==> src/rtl/seg7_scan_recoverer.sv <==
// Receive side of a scanned 7-segment bus: debounces each {seg,dig_sel} pattern,
// decodes it to a hex nibble in its slot and hands off complete words with valid/ready.
module seg7_scan_recoverer #(
   parameter int NDIG       = 8,
   parameter int STABLE_CYC = 4
) (
   input  logic              clk,
   input  logic              rst,
   input  logic [6:0]        seg,
   input  logic [NDIG-1:0]   dig_sel,
   output logic [4*NDIG-1:0] word,
   output logic              word_valid,
   input  logic              word_ready,
   output logic [NDIG-1:0]   filled,
   output logic              seg_err,
   output logic              digit_err,
   output logic              ovf
);

   localparam int SW = 7 + NDIG;
   localparam int CW = $clog2(STABLE_CYC + 1);
   localparam int IW = (NDIG > 1) ? $clog2(NDIG) : 1;

   typedef enum logic {TRACK, LOCKED} state_t;

   state_t          state;
   logic [SW-1:0]   samp;
   logic [CW-1:0]   cnt;
   logic [CW-1:0]   cnt_nx;
   logic            same;
   logic            accept;
   logic            multi;
   logic [4:0]      dec;
   logic [IW-1:0]   idx;
   logic            hand;
   logic            store;
   logic [NDIG-1:0] filled_nx;

   // Returns {hit, nibble}; hit=0 for any pattern outside the hex font.
   function automatic logic [4:0] seg_decode(input logic [6:0] s);
      case (s)
         7'h7E: return 5'h10;  7'h30: return 5'h11;
         7'h6D: return 5'h12;  7'h79: return 5'h13;
         7'h33: return 5'h14;  7'h5B: return 5'h15;
         7'h5F: return 5'h16;  7'h70: return 5'h17;
         7'h7F: return 5'h18;  7'h7B: return 5'h19;
         7'h77: return 5'h1A;  7'h1F: return 5'h1B;
         7'h4E: return 5'h1C;  7'h3D: return 5'h1D;
         7'h4F: return 5'h1E;  7'h47: return 5'h1F;
         default: return 5'h00;
      endcase
   endfunction

   // NOTE: every variable in this block gets a default first so no latch is inferred.
   always_comb begin
      same   = ({seg, dig_sel} == samp);
      cnt_nx = CW'(1);
      if (same)
         cnt_nx = (cnt == CW'(STABLE_CYC)) ? cnt : cnt + CW'(1);
      accept = (state == TRACK) && (cnt_nx == CW'(STABLE_CYC)) && (|dig_sel);
      multi  = |(dig_sel & (dig_sel - NDIG'(1)));
      dec    = seg_decode(seg);
      idx    = '0;
      for (int i = 0; i < NDIG; i++)
         if (dig_sel[i]) idx = idx | IW'(i);
      hand      = word_valid & word_ready;
      store     = accept & ~multi & dec[4] & (~word_valid | word_ready);
      filled_nx = (hand ? '0 : filled) | (store ? dig_sel : '0);
   end

   // NOTE: sequential state uses non-blocking assignments only; reset is synchronous.
   always_ff @(posedge clk) begin
      if (rst) begin
         state      <= TRACK;
         samp       <= '0;
         cnt        <= '0;
         word       <= '0;
         word_valid <= 1'b0;
         filled     <= '0;
         seg_err    <= 1'b0;
         digit_err  <= 1'b0;
         ovf        <= 1'b0;
      end else begin
         samp <= {seg, dig_sel};
         cnt  <= cnt_nx;
         case (state)
            TRACK:  if (cnt_nx == CW'(STABLE_CYC)) state <= LOCKED;
            LOCKED: if (!same) state <= TRACK;
            default: state <= TRACK;
         endcase

         digit_err <= accept & multi;
         seg_err   <= accept & ~multi & ~dec[4];
         ovf       <= accept & ~multi & dec[4] & word_valid & ~word_ready;

         // Handoff is applied before the store, so a coincident capture starts a fresh word.
         filled     <= filled_nx;
         word_valid <= store ? (&filled_nx) : (word_valid & ~word_ready);
         if (store)
            word[4*idx +: 4] <= dec[3:0];
      end
   end

endmodule
==> config.mk <==
export PLATFORM = ihp-sg13g2
export DESIGN_NAME = seg7_scan_recoverer
export DESIGN_NICKNAME = d
export VERILOG_FILES = /design/src/rtl/seg7_scan_recoverer.sv
export SDC_FILE = /design/constraint.sdc
export NUM_CORES = 1
export LEC_CHECK = 0
export BUFFER_PORTS_ARGS = -buffer_cell sg13g2_buf_2
export CORE_MARGIN = 22
export CORE_UTILIZATION = 52
export CTS_BUF_LIST = sg13g2_buf_4 sg13g2_buf_8
export CTS_CLUSTER_SIZE = 6
export DETAILED_ROUTE_END_ITERATION = 10
export GPL_TIMING_DRIVEN = 0
export PLACE_DENSITY = 0.75
export SETUP_SLACK_MARGIN = 0.2
export SYNTH_ARGS = -nofsm -noshare
export SYNTH_HDL_FRONTEND = slang
export SYNTH_SLANG_ARGS = --single-unit
export TNS_END_PERCENT = 50
==> constraint.sdc <==
create_clock -name clk -period 1.7 [get_ports clk]
set_input_delay 0.425 -clock clk [delete_from_list [all_inputs] [get_ports clk]]
set_output_delay 0.425 -clock clk [all_outputs]
set_load 0.005 [all_outputs]
# Word level (Yosys, flattened, before mapping)
# Index checks and enable logic that the tools add are counted.
# W data, S select, Z words.
dict set report totals {
  inputBits 18
  output_inout_bits 44
  regBits 63
}
dict set report op_classes {
  addsub 3
  n_bitwise 17
  reduce_logical 5
  eq_ne 19
  n_shift 2
  mux 17
}
# cell n
set ops {}
lappend ops {{$eq A7 B7 Y1 const B} 12}
lappend ops {{$pmux W5 S16} 1}
lappend ops {{$neg A5 Y34} 1}
lappend ops {{$shift A4 B34 Y32 const A} 1}
lappend ops {{$shiftx A4 B34 Y32} 1}
lappend ops {{$bwmux W32} 1}
lappend ops {{$eq A7 B6 Y1 const B} 3}
lappend ops {{$mux W3} 6}
lappend ops {{$mux W8} 2}
lappend ops {{$reduce_or A8 Y1} 2}
lappend ops {{$eq A15 B15 Y1} 1}
lappend ops {{$and A1 B1 Y1} 9}
lappend ops {{$and A8 B8 Y8} 1}
lappend ops {{$or A8 B8 Y8} 1}
lappend ops {{$reduce_and A8 Y1} 1}
lappend ops {{$sub A8 B1 Y8 const B} 1}
lappend ops {{$eq A7 B5 Y1 const B} 1}
lappend ops {{$eq A3 B3 Y1 const B} 2}
lappend ops {{$not A1 Y1} 5}
lappend ops {{$mux W1} 4}
lappend ops {{$mux W2} 2}
lappend ops {{$add A3 B1 Y3 const B} 1}
lappend ops {{$logic_and A1 B1 Y1} 2}
lappend ops {{$pmux W1 S2} 1}
lappend ops {{$or A1 B1 Y1} 1}

# Logic depth before layout (Yosys ltp)
# Gate-level depths: netlist (run 1).
dict set report depth {
  ltp_word 13
  depth_mapped 9
}

# Least setup slack after synthesis (run 1)
# OpenSTA, ideal clock, no wires.
dict set report synth_path {
  kind {input-to-reg}
  start {input seg[6]}
  end {register word[20]}
  cell_stages 9
  slack_ns 0.058
  t_arrival_ns 1.524
  t_required_ns 1.582
  n_path_buf 2
  setup_ns 0.118
  path_cell_list {buf_16 -> xor2_1 -> nor4_2 -> nand2_1 -> or4_1 -> a21oi_2 -> nand4_1 -> buf_4 -> mux2_1}
}
dict set report synth_via {
  elab_chain_len 8
}
# item line
set synth_lines {}
lappend synth_lines {{start, declared} 9} ;# input logic [6:0] seg,
lappend synth_lines {{$eq A15 B15 Y1} 56} ;# same = ({seg, dig_sel} == samp);
lappend synth_lines {{$mux W3} 58} ;# if (same)
lappend synth_lines {{$eq A3 B3 Y1} 60} ;# accept = (state == TRACK) && (cnt_nx == CW'(STABLE_CYC)) && (|dig_sel);
lappend synth_lines {{$logic_and A1 B1 Y1 (2 in series)} 60}
lappend synth_lines {{$and A1 B1 Y1 (3 in series)} 67} ;# store = accept & ~multi & dec[4] & (~word_valid | word_ready);
lappend synth_lines {{end signal, assigned by index} 100} ;# word[4*idx +: 4] <= dec[3:0];
lappend synth_lines {{end, declared} 11} ;# output logic [4*NDIG-1:0] word,
# Parallel ways exist; a longest one is shown, timed or not.
# A chain may end at the register's enable or synchronous reset.

# Worst setup path after layout (run 1)
dict set report layout_path {
  start {input seg[1]}
  end {register word[10]}
}
# Same word-level chain as after synthesis.

==> results of run 1 <==
[flip-flops by register name, indices dropped and copies added, names as in the netlist]
name,flops
ovf,1
seg_err,1
cnt,3
digit_err,1
state,1
word_valid,1
word,32
samp,15
filled,8
[routing by layer]
| metal | global-route usage (%) | share of wire (%) | vias to the layer above |
|---|---|---|---|
| Metal4 | 0.0391 | 4.1 | 2 |
| Metal3 | 11.6 | 42 | 88 |
| Metal2 | 19.0 | 53 | 1297 |
| Metal1 | - | - | 1534 |
| Metal5 | 0 | 0.030 | - |
[power groups by stage]
stage / logic [mW] / clock network (mW) / registers (mW)
4_1_cts: 0.197 / 1.13 / 2.03
2_1_floorplan: 0.114 / 0 / 2.05
5_1_grt: 0.255 / 1.19 / 2.03
3_5_place_dp: 0.170 / 0 / 2.05
6_report: 0.234 / 1.11 / 2.03
3_3_place_gp: 0.158 / 0 / 2.05
[stage by stage]
| step | hold slack (ns) | utilization (%) |
|---|---|---|
| 2_1_floorplan | 0.267 | - |
| 3_3_place_gp | 0.280 | 62.3 |
| 3_5_place_dp | 0.289 | 63.4 |
| 4_1_cts | 0.286 | 69.6 |
| 5_1_grt | 0.283 | 72.5 |
| 6_report | 0.294 | 72.5 |
[worst paths after layout]
path,startpoint,depth (start not counted),to
setup / recovery,seg[1],10,word[10]$_SDFFE_PP0P_
hold reg to reg,state$_SDFF_PP0_,2,state$_SDFF_PP0_
hold / removal,state$_SDFF_PP0_,2,state$_SDFF_PP0_
setup reg to reg,cnt[0]$_SDFF_PP0_,9,word[10]$_SDFFE_PP0P_
[final cells by class]
type,instances,area share (%)
Buffer,22,4.45
Clock buffer,17,4.71
Clock inverter,1,0.0654
Inverter,8,0.523
Multi-Input combinational cell,251,33.3
Sequential cell,63,37.1
Tie cell,63,5.49
Timing Repair Buffer,105,14.4
[cells in the mapped netlist (all sizes together), types with 2 or more instances]
cell,number
nor3,11
nand2b,7
a221oi,3
dfrbpq,63
nand3b,3
buf,21
nand4,7
a22oi,6
a21oi,18
xnor2,8
nor2b,50
or3,3
and2,5
inv,8
a21o,2
nand2,21
o21ai,8
or2,2
nor4,11
nor2,35
nand3,7
mux2,32
xor2,9
[cell families (layout without fill, tap and decap cells)]
| family | after synthesis | after routing | synth area share [%] |
|---|---|---|---|
| and+or+nand+nor | 165 | 165 | 24.4 |
| DFF | 63 | 63 | 50.2 |
| AOI/OAI and AO/OA | 37 | 37 | 6.10 |
| muxes | 32 | 32 | 9.44 |
| buffers and inverters | 30 | 153 | 5.72 |
| xor gates and xnor gates | 17 | 17 | 4.01 |
| other | 1 | 63 | 0.118 |
[worst reg2reg max path, stage delays in order, from the launching register on]
cell      delay [ns]
dfrbpq_2        0.20
nor2b_2         0.11
a22oi_1         0.10
or3_1           0.16
or4_1           0.22
a21oi_2         0.11
buf_8           0.11
nand4_1         0.12
buf_4           0.13
mux2_1          0.14
[timing repair]
item,4_1_cts,5_1_grt
endpoints found under the setup margin,42,42
setup buffers,13,16
hold buffers,0,0
resized for setup,30,23
hold endpoints to repair,0,0
pin swaps,12,12
==> results by group, run 1 <==
Run status
  – Status: complete, but fails checks
  – Failing checks: fanout limit

Final layout
  – Antenna diodes: 0
  – Nets: 549
  – Share of layout cells above drive strength 1: between 20% and 30%
  – Final cell count without fillers: 530
  – Fill cell count: 526
  – Commonest non-fill, non-tap cell in the layout: tiehi
  – Final instance area: ~0.0083 sq mm
  – Most frequent cells in the layout: tiehi (63), dfrbpq_1 (61), buf_2 (59)
  – Area grow syn2layout: 35.4%
  – Multi-input logic area: 0.00277 sq mm
  – Sequential Area: 0.00309 sq mm

Power and ir drop
  – Sw Pwr: 0.530 mW
  – Tot Pwr: 3.38 mW
  – LEAKAGE: 258 nW
  – Pwr/cell area: 405 mW/mm^2
  – Seq pwr share: 60.1%
  – Logic pwr share: just under 7%
  – VDD IR max: between 4000 and 5000 uV
  – Sw Share: 15.7%
  – Int Pwr: 2.85 mW
  – Clock share of power: about a third

Floorplan
  – Core area: between 0.01 and 0.015 sq mm
  – Die H: 153 um
  – Die Area: 0.0233 sq mm
  – Floorplan row count: 28
  – Ports: 62
  – Tap cell count: 0
  – Initial Utilization: between 50% and 60%
  – Width of the die: 153 um

Critical path
  – Chain of cells forming the critical path: buf_2 -> nand2b_1 -> nor3_1 -> a21o_1 -> a221oi_1 -> a21oi_2 -> buf_8 -> nand4_1 -> buf_4 -> mux2_1
  – Worst EP required: 1.91 ns
  – Setup CP Type: input port to flip-flop
  – Worst Path Buf+Inv: 3
  – WP data arrival: 1.84 ns
  – Critical path's top delay family: simple AND/OR/NAND/NOR gates
  – Critical path's slowest cell: nor3_1
  – Endpoint class of the critical path: flip-flop
  – Max stage delay on crit path: 0.26 ns
  – Crit-path max FO: 8
  – Crit path launch type: input port
  – Reg2reg setup slack: between 0.15 and 0.2 ns

Timing
  – Setup tns final: 0 ns
  – RSZ-0062 raised after global routing: true
  – Final WS setup: slightly above 0.07 ns
  – Final period utilization: 95.8%
  – Final hold vios: 0
  – Min Tclk post-route: about 1.6 ns
  – Clock skew: 0.00312 ns
  – Final Max Slew Viols: 0
  – Max-fanout violation count: 1
  – Worst slew pin tran: approximately 0.4 ns
  – Fmax achieved: 0.614 GHz
  – Final Setup Violations: 0
  – Worst rel slew slack: 84.1%

Drt
  – Vias/cell: roughly 5.5
  – First drt pass iteration count: 4
  – Via count: 2921
  – Antenna-violating nets left: 0
  – Starting DRT DRC Count: roughly 190
  – DRC errors left: 0
  – WL Metal4: 533 um
  – Metal2 Wirelength: 7010 um
  – DR WL Metal3: 5570 um
  – Final WL: 13100 um
  – WL per Instance: 24.7 um

Yosys
  – Post-synth top flop: dfrbpq_1
  – Leading area contributor after synthesis: dfrbpq_1
  – Average footprint of a synthesized cell: 17.8 sq um
  – Total of warnings raised by yosys: 1
  – Mapped Area: 0.00615 sq mm
  – Post-synth top area share: 50.2%
  – Top cells by area, synth: dfrbpq_1 (50%), mux2_1 (9.4%), nor2b_1 (7.4%)
  – Synthesized flop and latch total: 63
  – Sequential area share after synthesis: 50.2%
  – Cell count after synthesis: 345
  – Distinct cells, synth: 36

Global route
  – First-pass GRT wire length: 19300 um
  – Vias in the first global route: 2995
  – Largest net degree at the start of global routing: 17
  – GRT Total Usage: roughly 7.4%
  – Congestion Overflow GR: 0
  – Initial antenna violation count: 0

Place
  – Post-detail-place hpwl: approximately 9400 um
  – GP Congestion: 0.516
  – Cells after DPL: 483
  – Port bufs: 59
  – Place WS: -0.432 ns
  – DP Area: 0.00728 sq mm

Clock network
  – Clock Sinks: 63
  – Worst-path clk slew: approximately 0.030 ns
  – Root buffer cell: buf_4
  – Clock Latency Late Sink: 0.33 ns
  – CTS tree: built
  – H-tree depth: 4
  – Clk buf depth: 2
  – Total CTS buffers: 17

Worst hold path
  – Worst hold path type: flip-flop to flip-flop

Flow run
  – Max_cap viols: 0
Power figures use the tool's default switching activity.
==> inputs of run 2 (changes only) <==
--- a/config.mk
+++ b/config.mk
@@ -6,6 +6,7 @@
 export NUM_CORES = 1
 export LEC_CHECK = 0
 export BUFFER_PORTS_ARGS = -buffer_cell sg13g2_buf_2
+export CAP_MARGIN = 20
 export CORE_MARGIN = 22
 export CORE_UTILIZATION = 52
 export CTS_BUF_LIST = sg13g2_buf_4 sg13g2_buf_8
@@ -13,6 +14,7 @@
 export DETAILED_ROUTE_END_ITERATION = 10
 export GPL_TIMING_DRIVEN = 0
 export PLACE_DENSITY = 0.75
+export RECOVER_POWER = 100
 export SETUP_SLACK_MARGIN = 0.2
 export SYNTH_ARGS = -nofsm -noshare
 export SYNTH_HDL_FRONTEND = slang
==> results by group, run 2 (same netlist as run 1, synthesis figures left out) <==
Critical path
  – Worst EP required: 1.91 ns
  – Endpoint class of the critical path: flip-flop
  – WP data arrival: 1.86 ns
  – Setup CP Type: input port to flip-flop
  – Crit-path max FO: 8
  – Reg2reg setup slack: 0.16 ns
  – CP Launch Point: seg[1]
  – R2R Path Start: cnt[0]$_SDFF_PP0_
  – Crit path launch type: input port

Global route
  – First-pass GRT wire length: ~19000 um
  – GRT Total Usage: 7.43%
  – Vias in the first global route: 2995
  – Congestion Overflow GR: 0
  – Largest net degree at the start of global routing: 17
  – Initial antenna violation count: 0

Timing
  – Min Tclk post-route: 1.65 ns
  – Worst rel slew slack: 83.8%
  – Final Max Slew Viols: 0
  – Clock skew: 0.00343 ns
  – Final Setup Violations: 0
  – Max-fanout violation count: 1
  – Fmax achieved: 0.605 GHz
  – Worst slew pin tran: 0.406 ns
  – Final period utilization: a little over nine tenths
  – RSZ-0062 raised after global routing: true
  – Final hold vios: 0
  – Setup tns final: 0 ns

Floorplan
  – Tap cell count: 0
  – Floorplan row count: 28
  – Width of the die: 153 um
  – Die H: 153 um
  – Initial Utilization: 53.6%
  – Core area: between 0.01 and 0.015 sq mm
  – Die Area: 0.0233 sq mm
  – Ports: 62

Place
  – Port bufs: 59
  – Post-detail-place hpwl: 9400 um
  – GP Congestion: a little over 0.5
  – Cells after DPL: 483
  – DP Area: 0.00728 sq mm

Final layout
  – Nets: between 500 and 600
  – Area grow syn2layout: 33.3%
  – Final core occ: a little under three quarters
  – Biggest registers after layout: word: 32 flops, samp: 15 flops, filled: 8 flops
  – Fill cell count: 544
  – Antenna diodes: 0
  – Share of layout cells above drive strength 1: 13.2%
  – Largest Register: word
  – Most frequent cells in the layout: buf_1 (90), tiehi (63), dfrbpq_1 (61)
  – Final instance area: 0.00820 sq mm
  – Final cell count without fillers: 530
  – Max FFs per register: 32
  – Commonest non-fill, non-tap cell in the layout: buf_1

Power and ir drop
  – Tot Pwr: 3.37 mW
  – VDD IR max: 4490 uV
  – Pwr/cell area: 411 mW/mm^2
  – LEAKAGE: 260 nW

Clock network
  – H-tree depth: 4
  – Clock Latency Late Sink: 0.33 ns
  – Root buffer cell: buf_4
  – CTS tree: built
  – Total CTS buffers: 17
  – Clk buf depth: 2
  – Worst-path clk slew: around 0.030 ns
  – Clock Sinks: 63

Drt
  – First drt pass iteration count: 4
  – DRC errors left: 0
  – Starting DRT DRC Count: 217
  – WL per Instance: 24.7 um
  – Vias/cell: roughly 5.5
  – Via count: 2919
  – Antenna-violating nets left: 0
  – Final WL: 13100 um

Flow run
  – Max_cap viols: 0

Run status
  – Status: complete, but fails checks
  – Failing checks: fanout limit

Worst hold path
  – Hold_sp: state$_SDFF_PP0_
  – Worst hold path type: flip-flop to flip-flop
run 2: timing repair:
item / CTS / global route
endpoints found under the setup margin: 42 / 42
setup buffers: 13 / 16
resized for setup: 30 / 23
hold buffers: 0 / 0
pin swaps: 12 / 12
endpoints found under the hold margin: 0 / 0
run 2: layout make-up:
| cell class | count | area (sq um) | area share [%] |
|---|---|---|---|
| Buffer | 22 | 339 | 4.14 |
| Inverter | 8 | 43.5 | 0.531 |
| Sequential cell | 63 | 3090 | 37.7 |
| Multi-Input combinational cell | 251 | 2750 | 33.6 |
| Timing Repair Buffer | 105 | 1120 | 13.6 |
| Clock inverter | 1 | 5.44 | 0.0664 |
| Tie cell | 63 | 457 | 5.58 |
| Clock buffer | 17 | 392 | 4.78 |
run 2: power breakdown:
part / switching (mW) / internal [mW]
Clock: 0.402 / 0.709
Combinational: 0.119 / 0.113
Sequential: 0.00469 / 2.02
run 2: path summary, 6_finish.rpt:
| kind | depth (start not counted) | to |
|---|---|---|
| min | 2 | state$_SDFF_PP0_ |
| max | 10 | word[23]$_SDFFE_PP0P_ |
| min reg2reg | 2 | state$_SDFF_PP0_ |
| max reg2reg | 9 | word[23]$_SDFFE_PP0P_ |
run 2: per-layer routing:
metal | GRT usage [%] | wire length, um | vias to the layer above
Metal5 | 0 | 0 | -
Metal4 | 0.0391 | 637 | 0
Metal3 | 11.6 | 5560 | 101
Metal2 | 19.0 | 6870 | 1285
Metal1 | - | - | 1533
run 2: through the flow:
stage	hold WS [ns]	setup slack [ns]
detailed placement	0.289	-0.432
CTS	0.286	0.153
global placement	0.280	-0.170
global route	0.283	-0.0221
finish	0.293	0.0479
floorplan	0.267	0.109
run 2: worst max-delay path: stages:
cell,delay [ns]
buf_2,0.07
nand2b_1,0.15
nor3_1,0.26
a21o_1,0.15
a221oi_1,0.13
a21oi_2,0.15
buf_8,0.11
nand4_1,0.08
buf_1,0.17
mux2_1,0.17
==> inputs of run 3 (changes only) <==
--- a/config.mk
+++ b/config.mk
@@ -7,7 +7,6 @@
 export LEC_CHECK = 0
 export BUFFER_PORTS_ARGS = -buffer_cell sg13g2_buf_2
 export CAP_MARGIN = 20
-export CORE_MARGIN = 22
 export CORE_UTILIZATION = 52
 export CTS_BUF_LIST = sg13g2_buf_4 sg13g2_buf_8
 export CTS_CLUSTER_SIZE = 6
==> results by group, run 3 (same netlist as run 1, synthesis figures left out) <==
Clock network
  – Hold-fix buffers, CTS: 0
  – Worst-path clk slew: 0.03 ns
  – CTS tree: built
  – Clock Sinks: 63
  – Clock Latency Late Sink: 0.33 ns
  – Root buffer cell: buf_4
  – H-tree depth: 4
  – Clk buf depth: 2
  – Total CTS buffers: 17

Global route
  – First-pass GRT wire length: 19400 um
  – GRT Total Usage: 8.55%
  – Vias in the first global route: 2910
  – Largest net degree at the start of global routing: 17
  – Congestion Overflow GR: 0
  – Initial antenna violation count: 0

Timing
  – Max-fanout violation count: 1
  – Worst rel slew slack: 84.0%
  – Fmax achieved: between 0.6 and 0.7 GHz
  – Clock skew: 0.00766 ns
  – Min Tclk post-route: 1.61 ns
  – Final hold vios: 0
  – RSZ-0062 raised after global routing: true
  – Final period utilization: 94.6%
  – Final Setup Violations: 0
  – Worst slew pin tran: 0.402 ns
  – Final WS setup: 0.0913 ns
  – Final Max Slew Viols: 0

Floorplan
  – Initial Utilization: 53.6%
  – Floorplan row count: 28
  – Ports: 62
  – Width of the die: between 100 and 150 um
  – Core area: between 0.01 and 0.015 sq mm
  – Die Area: 0.0207 sq mm
  – Tap cell count: 0
  – Die H: around 140 um

Place
  – Place WS: -0.403 ns
  – Port bufs: 59
  – Cells after DPL: ~480
  – GP Congestion: 0.500
  – Post-detail-place hpwl: 9190 um
  – DP Area: approximately 0.0073 sq mm

Flow run
  – Max_cap viols: 0

Drt
  – First drt pass iteration count: 4
  – Final WL: 12500 um
  – Antenna-violating nets left: 0
  – Starting DRT DRC Count: around 220
  – Vias/cell: 5.52
  – WL per Instance: 24.3 um
  – DRC errors left: 0
  – Via count: 2853

Run status
  – Failing checks: fanout limit
  – Status: complete, but fails checks

Final layout
  – Commonest non-fill, non-tap cell in the layout: buf_1
  – Max FFs per register: 32
  – Antenna diodes: 0
  – Final cell count without fillers: 517
  – Share of layout cells above drive strength 1: a little over an eighth
  – Nets: 536
  – Most frequent cells in the layout: buf_1 (77), tiehi (63), dfrbpq_1 (62)
  – Final core occ: between 60 and 70%
  – Area grow syn2layout: 29.8%
  – Final instance area: 0.00798 sq mm
  – Largest Register: word
  – Biggest registers after layout: word: 32 flops, samp: 15 flops, filled: 8 flops

Critical path
  – Chain of cells forming the critical path: buf_8 -> buf_16 -> buf_16 -> buf_2 -> nand2_2 -> a21oi_1 -> a21o_1 -> a221oi_1 -> a21oi_2 -> buf_8 -> nand4_1 -> buf_1 -> mux2_1
  – Setup CP Type: input port to flip-flop
  – WP data arrival: around 1.8 ns
  – Reg2reg setup slack: approximately 0.15 ns
  – Critical path's slowest cell: a221oi_1
  – Worst reg2reg path depth: 9
  – Max stage delay on crit path: ~0.23 ns
  – Worst EP required: 1.91 ns
  – Endpoint class of the critical path: flip-flop
  – R2R Path Start: cnt[0]$_SDFF_PP0_
  – Crit-path max FO: 8
  – Crit path launch type: input port
  – Reg-to-Reg End: word[17]$_SDFFE_PP0P_

Power and ir drop
  – LEAKAGE: 263 nW
  – VDD IR max: 5760 uV
  – Pwr/cell area: approximately 420 mW/mm^2
  – Tot Pwr: between 3 and 4 mW

Worst hold path
  – Hold_sp: state$_SDFF_PP0_
  – Hold Crit Endpoint: state$_SDFF_PP0_
  – Hold Path Depth: 2
  – Worst hold path type: flip-flop to flip-flop
-- run 3: cell count changes in the layout (fill, tap and decap cells not counted), moves of 2 or more --
cell and change:
buf_2 +4, buf_1 -13, buf_8 -2, buf_16 -3
-- run 3: where the power goes --
group / internal [mW] / switching (mW)
registers: 2.02 / 0.00543
clock network: 0.709 / 0.397
logic: 0.0977 / 0.117
total: 2.83 / 0.519
-- run 3: area by class of cell --
class	count	area, sq um
buffer	22	330
inverter	8	43.5
clock inverter	1	5.44
multi-input combinational	251	2770
sequential	63	3090
fill	576	3500
timing repair buffer	92	898
clock buffer	17	392
tie	63	457
-- run 3: worst max path at each step --
stage / startpoint / end / cells past startpoint
2_1_floorplan: dig_sel[5] / word[10]$_SDFFE_PP0P_ / 9
3_3_place_gp: seg[5] / word[11]$_SDFFE_PP0P_ / 9
3_5_place_dp: seg[5] / word[29]$_SDFFE_PP0P_ / 11
4_1_cts: seg[6] / word[29]$_SDFFE_PP0P_ / 12
5_1_grt: seg[6] / word[17]$_SDFFE_PP0P_ / 13
6_report: seg[6] / word[17]$_SDFFE_PP0P_ / 13
-- run 3: what timing repair did --
item | in CTS | in global routing
endpoints found under the setup margin | 42 | 41
pin swaps | 9 | 8
gates resized for setup | 29 | 12
setup buffers | 9 | 7
-- run 3: routing by layer --
| layer | global-route usage (%) | routed length (um) | up-vias |
|---|---|---|---|
| Metal1 | - | - | 1507 |
| Metal4 | 0.113 | 507 | 3 |
| Metal5 | 0 | 34 | - |
| Metal3 | 13.2 | 5250 | 85 |
| Metal2 | 21.9 | 6760 | 1258 |
-- run 3: worst max-delay path: cells and delay by family --
kind | cells | cell delay (ns)
buffers and inverters | 6 | 0.57
muxes | 1 | 0.19
and+or+nand+nor | 2 | 0.10
AOI/OAI and AO/OA | 4 | 0.54
-- run 3: stage by stage --
| step | hold WS [ns] | setup TNS [ns] |
|---|---|---|
| 2_1_floorplan | 0.267 | 0 |
| 3_3_place_gp | 0.280 | -4.64 |
| 3_5_place_dp | 0.290 | -13.95 |
| 4_1_cts | 0.286 | 0 |
| 5_1_grt | 0.275 | 0 |
| 6_report | 0.292 | 0 |
